--- config.mk ---
export PLATFORM = asap7
export DESIGN_NAME = rx_preamble_sfd_detector_flat
export DESIGN_NICKNAME = d
export VERILOG_FILES = /design/src/rtl/rx_preamble_sfd_detector_if.sv /design/src/rtl/rx_preamble_sfd_detector.sv /design/src/flat_wrapper.sv
export SDC_FILE = /design/constraint.sdc
export NUM_CORES = 1
export LEC_CHECK = 0
export BUFFER_PORTS_ARGS = -buffer_cell BUFx2_ASAP7_75t_R
export CORE_ASPECT_RATIO = 2
export CORE_UTILIZATION = 52
export CORNER = BC
export CTS_CLUSTER_SIZE = 10
export DETAILED_ROUTE_END_ITERATION = 12
export PLACE_DENSITY_LB_ADDON = 0.15
export REMOVE_ABC_BUFFERS = 1
export SLEW_MARGIN = 10
export SYNTH_ARGS = -nofsm -noshare
export SYNTH_HDL_FRONTEND = slang
export SYNTH_SLANG_ARGS = --single-unit
--- constraint.sdc ---
# times in ps, capacitances in fF
create_clock -name clk -period 250 [get_ports clk]
set_clock_uncertainty 15 [all_clocks]
set_input_delay 50 -clock clk [delete_from_list [all_inputs] [get_ports clk]]
set_output_delay 50 -clock clk [all_outputs]
set_load 3 [all_outputs]
--- src/rtl/rx_preamble_sfd_detector_if.sv ---
// rx_preamble_sfd_detector_if: GMII-style PHY receive bus plus the stripped-frame and statistics outputs
interface rx_preamble_sfd_detector_if #(
  parameter int CNT_WIDTH = 16
);
  logic                 phy_rx_dv;
  logic [7:0]           phy_rxd;
  logic                 phy_rx_er;
  logic                 rx_en;
  logic [7:0]           rx_data;
  logic                 rx_data_valid;
  logic                 rx_sof;
  logic                 rx_eof;
  logic                 rx_err;
  logic [15:0]          frame_len;
  logic [CNT_WIDTH-1:0] stat_good;
  logic [CNT_WIDTH-1:0] stat_bad;
  logic [CNT_WIDTH-1:0] stat_align_err;
  modport master (
    output phy_rx_dv, phy_rxd, phy_rx_er,
    input  rx_en, rx_data, rx_data_valid, rx_sof, rx_eof, rx_err, frame_len,
    input  stat_good, stat_bad, stat_align_err
  );
  modport slave (
    input  phy_rx_dv, phy_rxd, phy_rx_er,
    output rx_en, rx_data, rx_data_valid, rx_sof, rx_eof, rx_err, frame_len,
    output stat_good, stat_bad, stat_align_err
  );
endinterface

--- src/rtl/rx_preamble_sfd_detector.sv ---
// rx_preamble_sfd_detector: hunts 0x55 preamble + 0xD5 SFD, strips them and forwards frame bytes
// through a one-byte hold register so the last byte can carry rx_eof; keeps saturating frame statistics.
module rx_preamble_sfd_detector #(
  parameter int MIN_PREAMBLE  = 1,
  parameter int MAX_PREAMBLE  = 7,
  parameter int MIN_FRAME_LEN = 64,
  parameter int MAX_FRAME_LEN = 1518,
  parameter int CNT_WIDTH     = 16
) (
  input logic                       clk,
  input logic                       rst_n,
  rx_preamble_sfd_detector_if.slave bus
);
  typedef enum logic [1:0] {DROP, IDLE, PRE, DATA} state_t;
  localparam int PW = $clog2(MAX_PREAMBLE + 1);
  localparam logic [PW-1:0] MIN_P = PW'(MIN_PREAMBLE);
  localparam logic [PW-1:0] MAX_P = PW'(MAX_PREAMBLE);
  localparam logic [15:0] MIN_L = 16'(MIN_FRAME_LEN);
  localparam logic [15:0] MAX_L = 16'(MAX_FRAME_LEN);
  state_t               state_q, state_d;
  logic [PW-1:0]        pcnt_q, pcnt_d;
  logic [7:0]           hold_q, hold_d;
  logic                 hold_v_q, hold_v_d;
  logic                 first_q, first_d;
  logic                 bad_q, bad_d;
  logic [15:0]          blen_q, blen_d;
  logic                 en_q, en_d;
  logic [7:0]           data_q, data_d;
  logic                 valid_q, valid_d;
  logic                 sof_q, sof_d;
  logic                 eof_q, eof_d;
  logic                 err_q, err_d;
  logic [15:0]          len_q, len_d;
  logic [CNT_WIDTH-1:0] sg_q, sg_d, sb_q, sb_d, sa_q, sa_d;
  logic                 dv, er, is_55, is_d5, go_pre, pre_more, sfd, align;
  logic                 oversize, eof, emit, load, frame_bad;
  always_ff @(posedge clk or negedge rst_n) begin
    if (!rst_n) begin
      state_q  <= DROP;
      pcnt_q   <= '0;
      hold_q   <= '0;
      hold_v_q <= 1'b0;
      first_q  <= 1'b0;
      bad_q    <= 1'b0;
      blen_q   <= '0;
      en_q     <= 1'b0;
      data_q   <= '0;
      valid_q  <= 1'b0;
      sof_q    <= 1'b0;
      eof_q    <= 1'b0;
      err_q    <= 1'b0;
      len_q    <= '0;
      sg_q     <= '0;
      sb_q     <= '0;
      sa_q     <= '0;
    end else begin
      state_q  <= state_d;
      pcnt_q   <= pcnt_d;
      hold_q   <= hold_d;
      hold_v_q <= hold_v_d;
      first_q  <= first_d;
      bad_q    <= bad_d;
      blen_q   <= blen_d;
      en_q     <= en_d;
      data_q   <= data_d;
      valid_q  <= valid_d;
      sof_q    <= sof_d;
      eof_q    <= eof_d;
      err_q    <= err_d;
      len_q    <= len_d;
      sg_q     <= sg_d;
      sb_q     <= sb_d;
      sa_q     <= sa_d;
    end
  end
  always_comb begin
    dv        = bus.phy_rx_dv;
    er        = bus.phy_rx_er;
    is_55     = dv && !er && bus.phy_rxd == 8'h55;
    is_d5     = dv && !er && bus.phy_rxd == 8'hD5;
    go_pre    = state_q == IDLE && is_55;
    pre_more  = state_q == PRE && is_55 && pcnt_q < MAX_P;
    sfd       = state_q == PRE && is_d5 && pcnt_q >= MIN_P;
    align     = (state_q == IDLE || state_q == PRE) && dv && !(go_pre || pre_more || sfd);
    oversize  = state_q == DATA && dv && blen_q == MAX_L;
    eof       = (state_q == DATA && !dv) || oversize;
    emit      = state_q == DATA && hold_v_q;
    load      = state_q == DATA && dv && !oversize;
    // an empty hold at end of frame means nothing followed the SFD
    frame_bad = bad_q || oversize || !hold_v_q || blen_q < MIN_L;
    state_d   = (align || oversize) ? DROP : go_pre ? PRE : sfd ? DATA : !dv ? IDLE : state_q;
    pcnt_d    = go_pre ? PW'(1) : pre_more ? pcnt_q + 1'b1 : pcnt_q;
    hold_d    = load ? bus.phy_rxd : hold_q;
    hold_v_d  = load || (hold_v_q && !eof);
    first_d   = sfd || (first_q && !emit);
    bad_d     = !sfd && (bad_q || (load && er));
    blen_d    = sfd ? '0 : load ? blen_q + 16'd1 : blen_q;
  end
  always_comb begin
    en_d    = state_d == DATA || eof;
    valid_d = emit;
    data_d  = emit ? hold_q : data_q;
    sof_d   = emit && first_q;
    eof_d   = eof;
    err_d   = eof && frame_bad;
    len_d   = eof ? blen_q : '0;
    sg_d    = (eof && !frame_bad && !(&sg_q)) ? sg_q + 1'b1 : sg_q;
    sb_d    = (eof && frame_bad && !(&sb_q)) ? sb_q + 1'b1 : sb_q;
    sa_d    = (align && !(&sa_q)) ? sa_q + 1'b1 : sa_q;
  end
  assign bus.rx_en          = en_q;
  assign bus.rx_data        = data_q;
  assign bus.rx_data_valid  = valid_q;
  assign bus.rx_sof         = sof_q;
  assign bus.rx_eof         = eof_q;
  assign bus.rx_err         = err_q;
  assign bus.frame_len      = len_q;
  assign bus.stat_good      = sg_q;
  assign bus.stat_bad       = sb_q;
  assign bus.stat_align_err = sa_q;
endmodule

--- src/flat_wrapper.sv ---
// flat-port wrapper written by rule: the top's interface ports become plain ports
module rx_preamble_sfd_detector_flat 
#(
  parameter int MIN_PREAMBLE  = 1,
  parameter int MAX_PREAMBLE  = 7,
  parameter int MIN_FRAME_LEN = 64,
  parameter int MAX_FRAME_LEN = 1518,
  parameter int CNT_WIDTH     = 16
)
  (clk, rst_n, bus_phy_rx_dv, bus_phy_rxd, bus_phy_rx_er, bus_rx_en, bus_rx_data, bus_rx_data_valid, bus_rx_sof, bus_rx_eof, bus_rx_err, bus_frame_len, bus_stat_good, bus_stat_bad, bus_stat_align_err);
  rx_preamble_sfd_detector_if #(.CNT_WIDTH(CNT_WIDTH)) bus_i ();
  input logic clk;
  input logic rst_n;
  input wire logic [$bits(bus_i.phy_rx_dv)-1:0] bus_phy_rx_dv;
  input wire logic [$bits(bus_i.phy_rxd)-1:0] bus_phy_rxd;
  input wire logic [$bits(bus_i.phy_rx_er)-1:0] bus_phy_rx_er;
  output wire logic [$bits(bus_i.rx_en)-1:0] bus_rx_en;
  output wire logic [$bits(bus_i.rx_data)-1:0] bus_rx_data;
  output wire logic [$bits(bus_i.rx_data_valid)-1:0] bus_rx_data_valid;
  output wire logic [$bits(bus_i.rx_sof)-1:0] bus_rx_sof;
  output wire logic [$bits(bus_i.rx_eof)-1:0] bus_rx_eof;
  output wire logic [$bits(bus_i.rx_err)-1:0] bus_rx_err;
  output wire logic [$bits(bus_i.frame_len)-1:0] bus_frame_len;
  output wire logic [$bits(bus_i.stat_good)-1:0] bus_stat_good;
  output wire logic [$bits(bus_i.stat_bad)-1:0] bus_stat_bad;
  output wire logic [$bits(bus_i.stat_align_err)-1:0] bus_stat_align_err;
  assign bus_i.phy_rx_dv = bus_phy_rx_dv;
  assign bus_i.phy_rxd = bus_phy_rxd;
  assign bus_i.phy_rx_er = bus_phy_rx_er;
  assign bus_rx_en = bus_i.rx_en;
  assign bus_rx_data = bus_i.rx_data;
  assign bus_rx_data_valid = bus_i.rx_data_valid;
  assign bus_rx_sof = bus_i.rx_sof;
  assign bus_rx_eof = bus_i.rx_eof;
  assign bus_rx_err = bus_i.rx_err;
  assign bus_frame_len = bus_i.frame_len;
  assign bus_stat_good = bus_i.stat_good;
  assign bus_stat_bad = bus_i.stat_bad;
  assign bus_stat_align_err = bus_i.stat_align_err;
  rx_preamble_sfd_detector #(.MIN_PREAMBLE(MIN_PREAMBLE), .MAX_PREAMBLE(MAX_PREAMBLE), .MIN_FRAME_LEN(MIN_FRAME_LEN), .MAX_FRAME_LEN(MAX_FRAME_LEN), .CNT_WIDTH(CNT_WIDTH)) u_core (.clk(clk), .rst_n(rst_n), .bus(bus_i));
endmodule
=== Word level (Yosys, flattened, before mapping) ===
Cells that the tools add are included.

* Add/sub/neg operators: 5
* Order comparisons: 3
* Equal/unequal tests: 7
* Muxes and demuxes: 9
* Reduce and logical (&&, ||, !) cells: 54

{| class="wikitable"
|+ Operators by type and width
! operator !! number
|-
| $add 16x1->16 const B || 4
|-
| $mux 16 || 3
|-
| $reduce_and 16->1 || 3
|-
| $logic_and 1x1->1 || 25
|-
| $eq 16x11->1 const B || 1
|-
| $lt 16x7->1 const B || 1
|-
| $logic_not 1->1 || 12
|-
| $logic_or 1x1->1 || 12
|-
| $eq 8x7->1 const B || 1
|-
| $eq 8x8->1 const B || 1
|-
| $mux 2 || 4
|-
| $eq 2x2->1 const B || 3
|-
| $mux 3 || 2
|-
| $reduce_bool 2->1 || 2
|-
| $add 3x1->3 const B || 1
|-
| $ge 3x1->1 const B || 1
|-
| $lt 3x3->1 const B || 1
|-
| $eq 2x1->1 const B || 1
|}

* Flip-flop bits (word level): 109
* Bits of input ports: 12
* Output and inout bits: 77
* Word-level logic and storage cells: 95

=== Logic depth before layout (Yosys ltp) ===
Gate-level depths: netlist of the first run.

* Depth after elaboration: 13
* Gate-level depth with buffers: 8
* Mapped depth without buffers: 6

=== Worst setup path before layout of the first run ===
Ideal clock, no wire load.

* Kind: flip-flop to flip-flop
* Start point: reg u_core.sg_q[3], in the netlist u_core.bus.stat_good[3]
* End point: reg u_core.sg_q[14], in the netlist u_core.bus.stat_good[14]
* Setup time: 15.4 ps
* Data arrival time: 225.7 ps
* Data required time: 219.6 ps
* Slack: -6.1 ps
* Cell stages (with the launch flop): 7
* Path buffers: 0
* Path through: DFFASRHQNx1 OR4x1 OR3x2 OR5x1 OAI21x1 OR5x1 XNOR2x1

* Cells in the longest elaborated chain, start to end: 3

{| class="wikitable"
|+ RTL lines
! element !! line !! RTL
|-
| start: declaration || rx_preamble_sfd_detector.sv:34 || <nowiki>logic [CNT_WIDTH-1:0] sg_q, sg_d, sb_q, sb_d, sa_q, sa_d;</nowiki>
|-
| start signal: assignment || rx_preamble_sfd_detector.sv:71 || <nowiki>sg_q <= sg_d;</nowiki>
|-
| branches (longest 3 deep; another with $add 16x1->16) || n/a ||
|}

Parallel ways; which one is timed is not known.
A chain may end at the register's enable or synchronous reset.

=== Final worst setup path of the first run ===
* Start point: reg u_core.sa_q[0], in the netlist u_core.bus.stat_align_err[0]
* End point: reg u_core.sa_q[9], in the netlist u_core.bus.stat_align_err[9]

* Cells in the longest elaborated chain, start to end: 3

{| class="wikitable"
|+ RTL lines
! element !! line !! RTL
|-
| start: declaration || rx_preamble_sfd_detector.sv:34 ||
|-
| start signal: assignment || rx_preamble_sfd_detector.sv:55 || <nowiki>sa_q <= '0;</nowiki>
|-
| start signal: assignment || rx_preamble_sfd_detector.sv:73 || <nowiki>sa_q <= sa_d;</nowiki>
|-
| branches (longest 3 deep; another with $add 16x1->16) || n/a ||
|}

Parallel ways; which one is timed is not known.

==> flow_metrics.py, run 1 <==
metrics = {
    "final_layout": {
        "final_nets": 777,
        "drive_above_1_share": 0.338,
        "utilization": 0.674,
        "antenna_cells": 0,
        "final_cell_area_um2": 98.4,
        "layout_common_cells": "DFFASRHQNx1 (109), TIEHIx1 (109), INVx1 (101), BUFx2 (98), BUFx3 (53)",
        "area_delta_synth_final_pct": 27.0,
    },
    "status": {
        "status": "completed",
    },
    "yosys": {
        "yosysWarnings": 1,
        "synth_cell_types": 30,
        "synth_top_area_frac": 0.533,
        "synth_area_leader_cell": "DFFASRHQNx1",
        "synth_area_leaders": "DFFASRHQNx1 (53%), INVx1 (5.7%), XNOR2x2 (5.0%), OR4x1 (4.0%), NOR2x1 (3.4%)",
        "syn_area_um2": 77.5,
        "ys_ff_latch": 109,
        "yosysSeqAreaShare": 0.533,
        "synthCells": 511,
        "syn_area_per_cell_um2": 0.152,
    },
    "worst_setup_path": {
        "critPathRequiredTime_ps": 271,
        "critPathKind": "flip-flop to flip-flop",
        "path_cells": "OR5x1 -> OR3x2 -> OR4x1 -> NOR2x1 -> BUFx6f -> OR5x1 -> XNOR2x2",
        "critPathArrivalTime_ps": 269,
        "crit_path_end_kind": "flip-flop",
        "crit_fanout": 12,
        "crit_family": "simple AND/OR/NAND/NOR gates",
        "cpPeakStageDelay_ps": 46,
        "worstSetupStartpointType": "flip-flop",
        "crit_path_top_delay_cell": "DFFASRHQNx1",
        "crit_buf_inv": 1,
        "worst_path_most_repeated_cell": "OR5x1",
    },
    "global_route": {
        "grt_pass1_vias": 5190,
        "grt_max_degree": 35,
        "grt_pass1_wl_um": 2330,
        "grt_usage": 0.0883,
        "grt-ovfl-total": 0,
    },
    "sta": {
        "period_minus_slack_ps": 248,
        "slew_viol_final": 0,
        "layout_setup_ws_ps": 2.39,
        "slew_headroom": 0.766,
        "min_period_over_period": 0.990,
        "fin_tns_setup_ps": 0,
        "rsz0062_at_grt": "true",
        "timing.fmax_ghz": 4.04,
        "hold_violations": 0,
        "setup_violations": 0,
        "tightest_slew_ps": 75.0,
    },
    "power_and_ir_drop": {
        "total_power_mw": 1.06,
        "power_leakage_nw": 55.6,
        "powerDensity_nw_per_um2": 10800,
        "peakVddDrop_mv": 4.82,
    },
    "floorplanning": {
        "rows": 63,
        "io_pins": 89,
        "die_y_um": 19.3,
        "core_area_um2": 146,
        "die_area_um2": 205,
        "start_util": 0.531,
        "die_width_um": 10.6,
    },
    "place": {
        "dp_hpwl_um": 1130,
        "portBuffers": 88,
        "post-place-ws_ps": 4.07,
        "place_area_um2": 95.5,
        "gp_congestion": 0.558,
    },
    "clock_network": {
        "clkLatencyLatePin_ps": 50,
        "cts_sinks": 109,
        "root_buffer": "BUFx4",
        "clk_path_buf_depth": 2,
        "cts_buffers": 9,
        "cts_tree": "done",
        "path_clk_slew_ps": 24,
        "h-tree-depth": 3,
    },
    "route": {
        "num_vias": 5119,
        "drt-pass1-iter-count": 2,
        "drt-wirelength-per-cell_um": 1.58,
        "via_per_inst": 5.72,
        "ant_nets": 0,
        "drt-total-wl_um": 1410,
        "drc": 0,
        "drt_iter0_drc": 99,
    },
    "min_path": {
        "hp-class": "primary input to flip-flop",
    },
    "job": {
        "maxCapViolCount": 0,
    },
}
[metal layers]
metal / wire [µm] / track usage / vias to the layer above
M7: 0 / 0 / -
M1: - / - / 2016
M6: 0 / 0 / 0
M3: 842 / 0.216 / 219
M5: 56 / 0.0302 / 0
M2: 418 / 0.153 / 2831
M4: 94 / 0.0253 / 53
[cells in the mapped netlist, drive strengths merged]
cell	instances
AND2	19
AND3	23
AND4	10
AND5	3
AO21	7
AOI21	5
AOI211	1
BUF	20
DFFASRHQN	109
INV	101
NAND2	27
NAND3	3
NOR2	30
OA21	22
OA211	1
OAI21	15
OR2	7
OR3	26
OR4	33
OR5	7
TIEHI	1
XNOR2	35
XOR2	6
[through the flow]
stage | std cells | hold slack [ps]
3_3_place_gp | 865 | 23.0
3_5_place_dp | 865 | 23.9
6_report | 895 | 12.0
4_1_cts | 887 | 0.254
2_1_floorplan | 599 | 18.1
5_1_grt | 895 | 10.0
[where the power goes]
part	total, mW	switching (mW)	internal, mW
registers	0.501	0.0147	0.487
clock network	0.361	0.205	0.156
logic	0.196	0.109	0.0878
total	1.06	0.329	0.730
[layout make-up]
class	count	area (µm²)
Tap cell	126	3.67
Multi-Input combinational cell	280	30.1
Sequential cell	109	41.3
Fill cell	801	47.6
Clock buffer	12	1.50
Inverter	101	4.42
Timing Repair Buffer	155	12.4
Clock inverter	3	0.219
Tie cell	109	4.77
[flip-flops by register name (all words and copies together), names as in the netlist]
name                       cells
u_core.state_q                 2
u_core.bus.stat_good          16
u_core.bus.rx_en               1
u_core.first_q                 1
u_core.hold_v_q                1
u_core.bus.stat_bad           16
u_core.hold_q                  8
u_core.bad_q                   1
u_core.bus.rx_data             8
u_core.bus.rx_sof              1
u_core.bus.rx_eof              1
u_core.pcnt_q                  3
u_core.bus.frame_len          16
u_core.bus.stat_align_err     16
u_core.bus.rx_data_valid       1
u_core.bus.rx_err              1
u_core.blen_q                 16
[worst reg2reg max path: cells and delay by family, from the launching register on]
family | cells | stage delay (ps)
buffers and inverters | 1 | 17
XOR/XNOR | 1 | 21
AND/OR/NAND/NOR | 5 | 135
flip-flops | 1 | 46
[kinds of logic (layout without fill, tap and decap cells)]
| kind of cell | count (synthesis) | count (layout) | synth area share |
|---|---|---|---|
| xor gates and xnor gates | 41 | 41 | 0.0869 |
| AOI/OAI and AO/OA | 51 | 51 | 0.0707 |
| DFF | 109 | 109 | 0.533 |
| other | 1 | 109 | 0.000564 |
| buffers and inverters | 121 | 271 | 0.0781 |
| and+or+nand+nor | 188 | 188 | 0.231 |
[worst paths after layout]
kind	from	to	slack, ps	cells after the start
setup / recovery	u_core.bus.stat_align_err[0]	u_core.bus.stat_align_err[9]	2	7
hold / removal	bus_phy_rx_er	u_core.bad_q	12	4
setup reg to reg	u_core.bus.stat_align_err[0]	u_core.bus.stat_align_err[9]	2	7
hold reg to reg	u_core.hold_v_q	u_core.hold_v_q	24	1
max in group asynchronous	rst_n	u_core.bus.stat_align_err[9]	143	4
min in group asynchronous	rst_n	u_core.bus.stat_bad[12]	13	3
[timing repair]
item | in CTS | in global routing
gates resized for setup | 1 | 2
endpoints found under the hold margin | 21 | 6
hold buffers | 7 | 3
setup buffers | 0 | 5
pin swaps | 0 | 5
endpoints found under the setup margin | 1 | 12
(Power assumes the default switching activity.)
==> run 2, diff against run 1 <==
--- a/config.mk
+++ b/config.mk
@@ -7,8 +7,9 @@
 export LEC_CHECK = 0
 export BUFFER_PORTS_ARGS = -buffer_cell BUFx2_ASAP7_75t_R
 export CORE_ASPECT_RATIO = 2
-export CORE_UTILIZATION = 52
+export CORE_UTILIZATION = 53
 export CORNER = BC
+export CTS_BUF_LIST = BUFx2_ASAP7_75t_R BUFx4_ASAP7_75t_R BUFx8_ASAP7_75t_R
 export CTS_CLUSTER_SIZE = 10
 export DETAILED_ROUTE_END_ITERATION = 12
 export PLACE_DENSITY_LB_ADDON = 0.15
==> flow_metrics.py, run 2 (same netlist as run 1, synthesis figures left out) <==
metrics = {
    "sta": {
        "layout_setup_ws_ps": 5.85,
        "slew_viol_final": 0,
        "timing.fmax_ghz": 4.10,
        "fin_tns_setup_ps": 0,
        "rsz0062_at_grt": "false",
        "min_period_over_period": 0.977,
        "hold_violations": 0,
        "whs_ps": 11.5,
        "tightest_slew_ps": 79.8,
        "slew_headroom": 0.751,
        "setup_violations": 0,
        "period_minus_slack_ps": 244,
    },
    "worst_setup_path": {
        "critPathArrivalTime_ps": 265,
        "r2r_slack_ps": 6,
        "crit_path_top_delay_cell": "DFFASRHQNx1",
        "critPathKind": "flip-flop to flip-flop",
        "crit_start": "u_core.blen_q[0]",
        "crit_path_end_kind": "flip-flop",
        "path_cells": "OR4x1 -> OR3x1 -> OR4x1 -> BUFx3 -> OR3x1 -> NAND2x1 -> AND3x1",
        "worstSetupStartpointType": "flip-flop",
        "crit_fanout": 5,
        "r2r_cells": 7,
        "critPathRequiredTime_ps": 270,
        "cpPeakStageDelay_ps": 45,
        "r2r_end": "u_core.blen_q[11]",
        "r2r-start": "u_core.blen_q[0]",
    },
    "global_route": {
        "grt_pass1_vias": 5017,
        "grt_usage": 0.0842,
        "grt-ovfl-total": 0,
        "grt_max_degree": 43,
        "grt_pass1_wl_um": 2230,
    },
    "final_layout": {
        "multi_input_area_um2": 30.2,
        "antenna_cells": 0,
        "regArea_um2": 41.3,
        "final_nets": 776,
        "drive_above_1_share": 0.335,
        "fillCellCount": 857,
        "layout_common_cells": "DFFASRHQNx1 (109), TIEHIx1 (109), INVx1 (101), BUFx2 (100), BUFx3 (51)",
        "area_delta_synth_final_pct": 26.4,
    },
    "clock_network": {
        "path_clk_slew_ps": 22,
        "cts_buffers": 9,
        "cts_tree": "done",
        "clk_path_buf_depth": 2,
        "cts_sinks": 109,
        "h-tree-depth": 3,
        "root_buffer": "BUFx4",
        "clkLatencyLatePin_ps": 51,
    },
    "route": {
        "drt-wirelength-per-cell_um": 1.48,
        "drt-pass1-iter-count": 3,
        "drt_iter0_drc": 86,
        "drc": 0,
        "num_vias": 5204,
        "drt-total-wl_um": 1320,
        "via_per_inst": 5.83,
        "ant_nets": 0,
    },
    "floorplanning": {
        "die_width_um": 10.6,
        "die_area_um2": 202,
        "start_util": 0.537,
        "io_pins": 89,
        "die_y_um": 19.1,
        "rows": 63,
        "core_area_um2": 144,
    },
    "job": {
        "maxCapViolCount": 0,
    },
    "status": {
        "status": "completed",
    },
    "power_and_ir_drop": {
        "total_power_mw": 1.02,
        "power_leakage_nw": 54.9,
        "powerDensity_nw_per_um2": 10400,
        "peakVddDrop_mv": 4.26,
    },
    "place": {
        "gp_congestion": 0.553,
        "portBuffers": 88,
        "dp_hpwl_um": 1030,
        "post-place-ws_ps": -8.58,
    },
    "min_path": {
        "hp-class": "primary input to asynchronous set/reset pin",
    },
}
[run 2: cell count changes in the layout (fill, tap and decap cells not counted), sizes merged]
cell  delta
INV      +1
BUF      -3
[run 2: worst max-delay path: cells and delay by family, from the launching register on]
family	cells	cell delay [ps]
buffers and inverters	1	22
AND/OR/NAND/NOR	6	147
flip-flops	1	45
[run 2: worst max path at each step]
stage / to / cells after the start
2_1_floorplan: u_core.bus.stat_align_err[3] / 6
3_3_place_gp: u_core.bus.stat_align_err[9] / 6
3_5_place_dp: u_core.bus.stat_align_err[9] / 6
4_1_cts: u_core.bus.stat_align_err[9] / 6
5_1_grt: u_core.bus.stat_bad[2] / 7
6_report: u_core.blen_q[11] / 7
[run 2: final cells by class]
class | count | share of cell area
Clock buffer | 10 | 0.0112
Inverter | 101 | 0.0451
Timing Repair Buffer | 154 | 0.124
Multi-Input combinational cell | 280 | 0.308
Tap cell | 126 | 0.0375
Clock inverter | 4 | 0.00313
Tie cell | 109 | 0.0487
Sequential cell | 109 | 0.422
[run 2: what timing repair did]
action | CTS | global route
endpoints found under the setup margin | 12 | 11
hold buffers | 11 | 1
resized for setup | 1 | 1
setup buffers | 0 | 2
pin swaps | 0 | 3
endpoints found under the hold margin | 21 | 1
gates cloned | 0 | 0
[run 2: stage by stage]
step / cell area, µm² / instances / util
after floorplan: 80.6 / 599 / -
after global placement: 95.4 / 865 / 0.661
after detailed placement: 95.4 / 865 / 0.661
after CTS: 97.6 / 890 / 0.677
after global routing: 97.9 / 893 / 0.679
final: 97.9 / 893 / 0.679
[run 2: power by group]
part	leakage, nW	internal [mW]	switching [mW]
logic	41.5	0.0883	0.108
registers	12.3	0.487	0.0143
clock network	1.05	0.113	0.205
total	54.9	0.688	0.327
[run 2: metal layers]
metal	routed length (µm)	GRT usage	vias to the layer above
M1	-	-	2013
M2	456	0.174	2907
M3	711	0.183	229
M4	105	0.0240	55
M5	44	0.0295	0
M6	0	0	0
M7	0	0	-
==> run 3, diff against run 2 <==
--- a/config.mk
+++ b/config.mk
@@ -12,7 +12,7 @@
 export CTS_BUF_LIST = BUFx2_ASAP7_75t_R BUFx4_ASAP7_75t_R BUFx8_ASAP7_75t_R
 export CTS_CLUSTER_SIZE = 10
 export DETAILED_ROUTE_END_ITERATION = 12
-export PLACE_DENSITY_LB_ADDON = 0.15
+export PLACE_DENSITY_LB_ADDON = 0.05
 export REMOVE_ABC_BUFFERS = 1
 export SLEW_MARGIN = 10
 export SYNTH_ARGS = -nofsm -noshare
==> flow_metrics.py, run 3 (same netlist as run 1, synthesis figures left out) <==
metrics = {
    "floorplanning": {
        "die_area_um2": 202,
        "core_area_um2": 144,
        "die_width_um": 10.6,
        "io_pins": 89,
        "start_util": 0.537,
        "die_y_um": 19.1,
        "rows": 63,
    },
    "power_and_ir_drop": {
        "power_leakage_nw": 54.9,
        "peakVddDrop_mv": 4.35,
        "powerDensity_nw_per_um2": 10600,
    },
    "global_route": {
        "grt_pass1_wl_um": 2180,
        "grt_usage": 0.0833,
        "busiest_layer": "M2",
        "grtUsagem3": 0.175,
        "grtUsagem4": 0.0220,
        "grt_pass1_vias": 4913,
        "use_m2": 0.177,
        "grt-ovfl-total": 0,
        "grt_max_degree": 76,
    },
    "place": {
        "dp_hpwl_um": 980,
        "gp_congestion": 0.558,
        "portBuffers": 88,
        "post-place-ws_ps": -1.80,
        "place_inst": 866,
    },
    "worst_setup_path": {
        "crit_fanout": 14,
        "crit_path_end_kind": "flip-flop",
        "critPathArrivalTime_ps": 266,
        "worstSetupStartpointType": "flip-flop",
        "critPathKind": "flip-flop to flip-flop",
        "critPathRequiredTime_ps": 272,
    },
    "sta": {
        "hold_violations": 0,
        "slew_viol_final": 0,
        "rsz0062_at_grt": "false",
        "whs_ps": 4.68,
        "tightest_slew_ps": 167,
        "period_minus_slack_ps": 244,
        "fin_tns_setup_ps": 0,
        "layout_setup_ws_ps": 5.82,
        "min_period_over_period": 0.977,
        "setup_violations": 0,
        "slew_headroom": 0.478,
        "timing.fmax_ghz": 4.10,
    },
    "route": {
        "drc": 0,
        "via_per_inst": 5.76,
        "m2_length_um": 463,
        "drt-pass1-iter-count": 2,
        "drt_iter0_drc": 164,
        "drt-total-wl_um": 1300,
        "wl_m3_um": 676,
        "m4_length_um": 100,
        "drt-wirelength-per-cell_um": 1.46,
        "num_vias": 5130,
        "ant_nets": 0,
    },
    "clock_network": {
        "h-tree-depth": 3,
        "cts_tree": "done",
        "path_clk_slew_ps": 24,
        "cts_sinks": 109,
        "clk_path_buf_depth": 2,
        "cts_buffers": 9,
        "root_buffer": "BUFx4",
        "clkLatencyLatePin_ps": 51,
    },
    "final_layout": {
        "fin_cells": 891,
        "final_nets": 772,
        "drive_above_1_share": 0.332,
        "antenna_cells": 0,
        "layout_common_cells": "DFFASRHQNx1 (109), TIEHIx1 (109), INVx1 (101), BUFx2 (97), BUFx3 (50)",
        "fillCellCount": 816,
        "area_delta_synth_final_pct": 26.5,
    },
    "status": {
        "status": "completed",
    },
    "job": {
        "maxCapViolCount": 0,
    },
    "min_path": {
        "hp-class": "primary input to asynchronous set/reset pin",
    },
}
[run 3: area by class of cell]
type / count / area [µm²] / share of cell area
Multi-Input combinational cell: 280 / 30.2 / 0.308
Tie cell: 109 / 4.77 / 0.0486
Clock inverter: 6 / 0.744 / 0.00758
Sequential cell: 109 / 41.3 / 0.421
Inverter: 101 / 4.42 / 0.0451
Clock buffer: 10 / 1.09 / 0.0112
Timing Repair Buffer: 150 / 11.9 / 0.121
Tap cell: 126 / 3.67 / 0.0375
[run 3: path summary, 6_finish.rpt]
| path | startpoint | to | slack (ps) | cells past startpoint |
|---|---|---|---|---|
| max | u_core.state_q[1] | u_core.bus.stat_align_err[3] | 6 | 7 |
| min | rst_n | u_core.blen_q[12] | 5 | 3 |
| max reg2reg | u_core.state_q[1] | u_core.bus.stat_align_err[3] | 6 | 7 |
| min reg2reg | u_core.first_q | u_core.first_q | 24 | 1 |
| max in group asynchronous | rst_n | u_core.bus.stat_align_err[9] | 157 | 3 |
| min in group clk | bus_phy_rx_er | u_core.bad_q | 10 | 4 |
[run 3: critical path, stage by stage, from the launching register on]
cell and delay (ps):
DFFASRHQNx1 62, OR4x1 34, INVx1 7, OR5x1 21
NAND3x1 13, BUFx6f 19, OR5x1 34, XNOR2x2 22
[run 3: what timing repair did]
action / in CTS / in global routing
setup buffers: 0 / 0
setup endpoints to repair: 2 / 1
resized for setup: 1 / 0
hold buffers: 9 / 0
pin swaps: 0 / 3
hold endpoints to repair: 9 / 0
[run 3: through the flow]
| step | cell area, µm² | power (mW) | util |
|---|---|---|---|
| final | 98.1 | 1.04 | 0.680 |
| after floorplan | 80.6 | 0.631 | - |
| after global placement | 95.5 | 0.700 | 0.662 |
| after global routing | 98.1 | 1.07 | 0.680 |
| after detailed placement | 95.5 | 0.703 | 0.662 |
| after CTS | 98.1 | 1.05 | 0.680 |
[run 3: routing by layer]
layer,vias to the layer above,part of all wire
M5,0,0.043
M1,2009,-
M4,61,0.077
M2,2824,0.36
M6,0,0
M3,236,0.52
M7,-,0
[run 3: power by group]
group / switching (mW) / internal, mW / total, mW
registers: 0.0162 / 0.487 / 0.503
logic: 0.105 / 0.0831 / 0.188
clock network: 0.226 / 0.122 / 0.348
total: 0.347 / 0.692 / 1.04
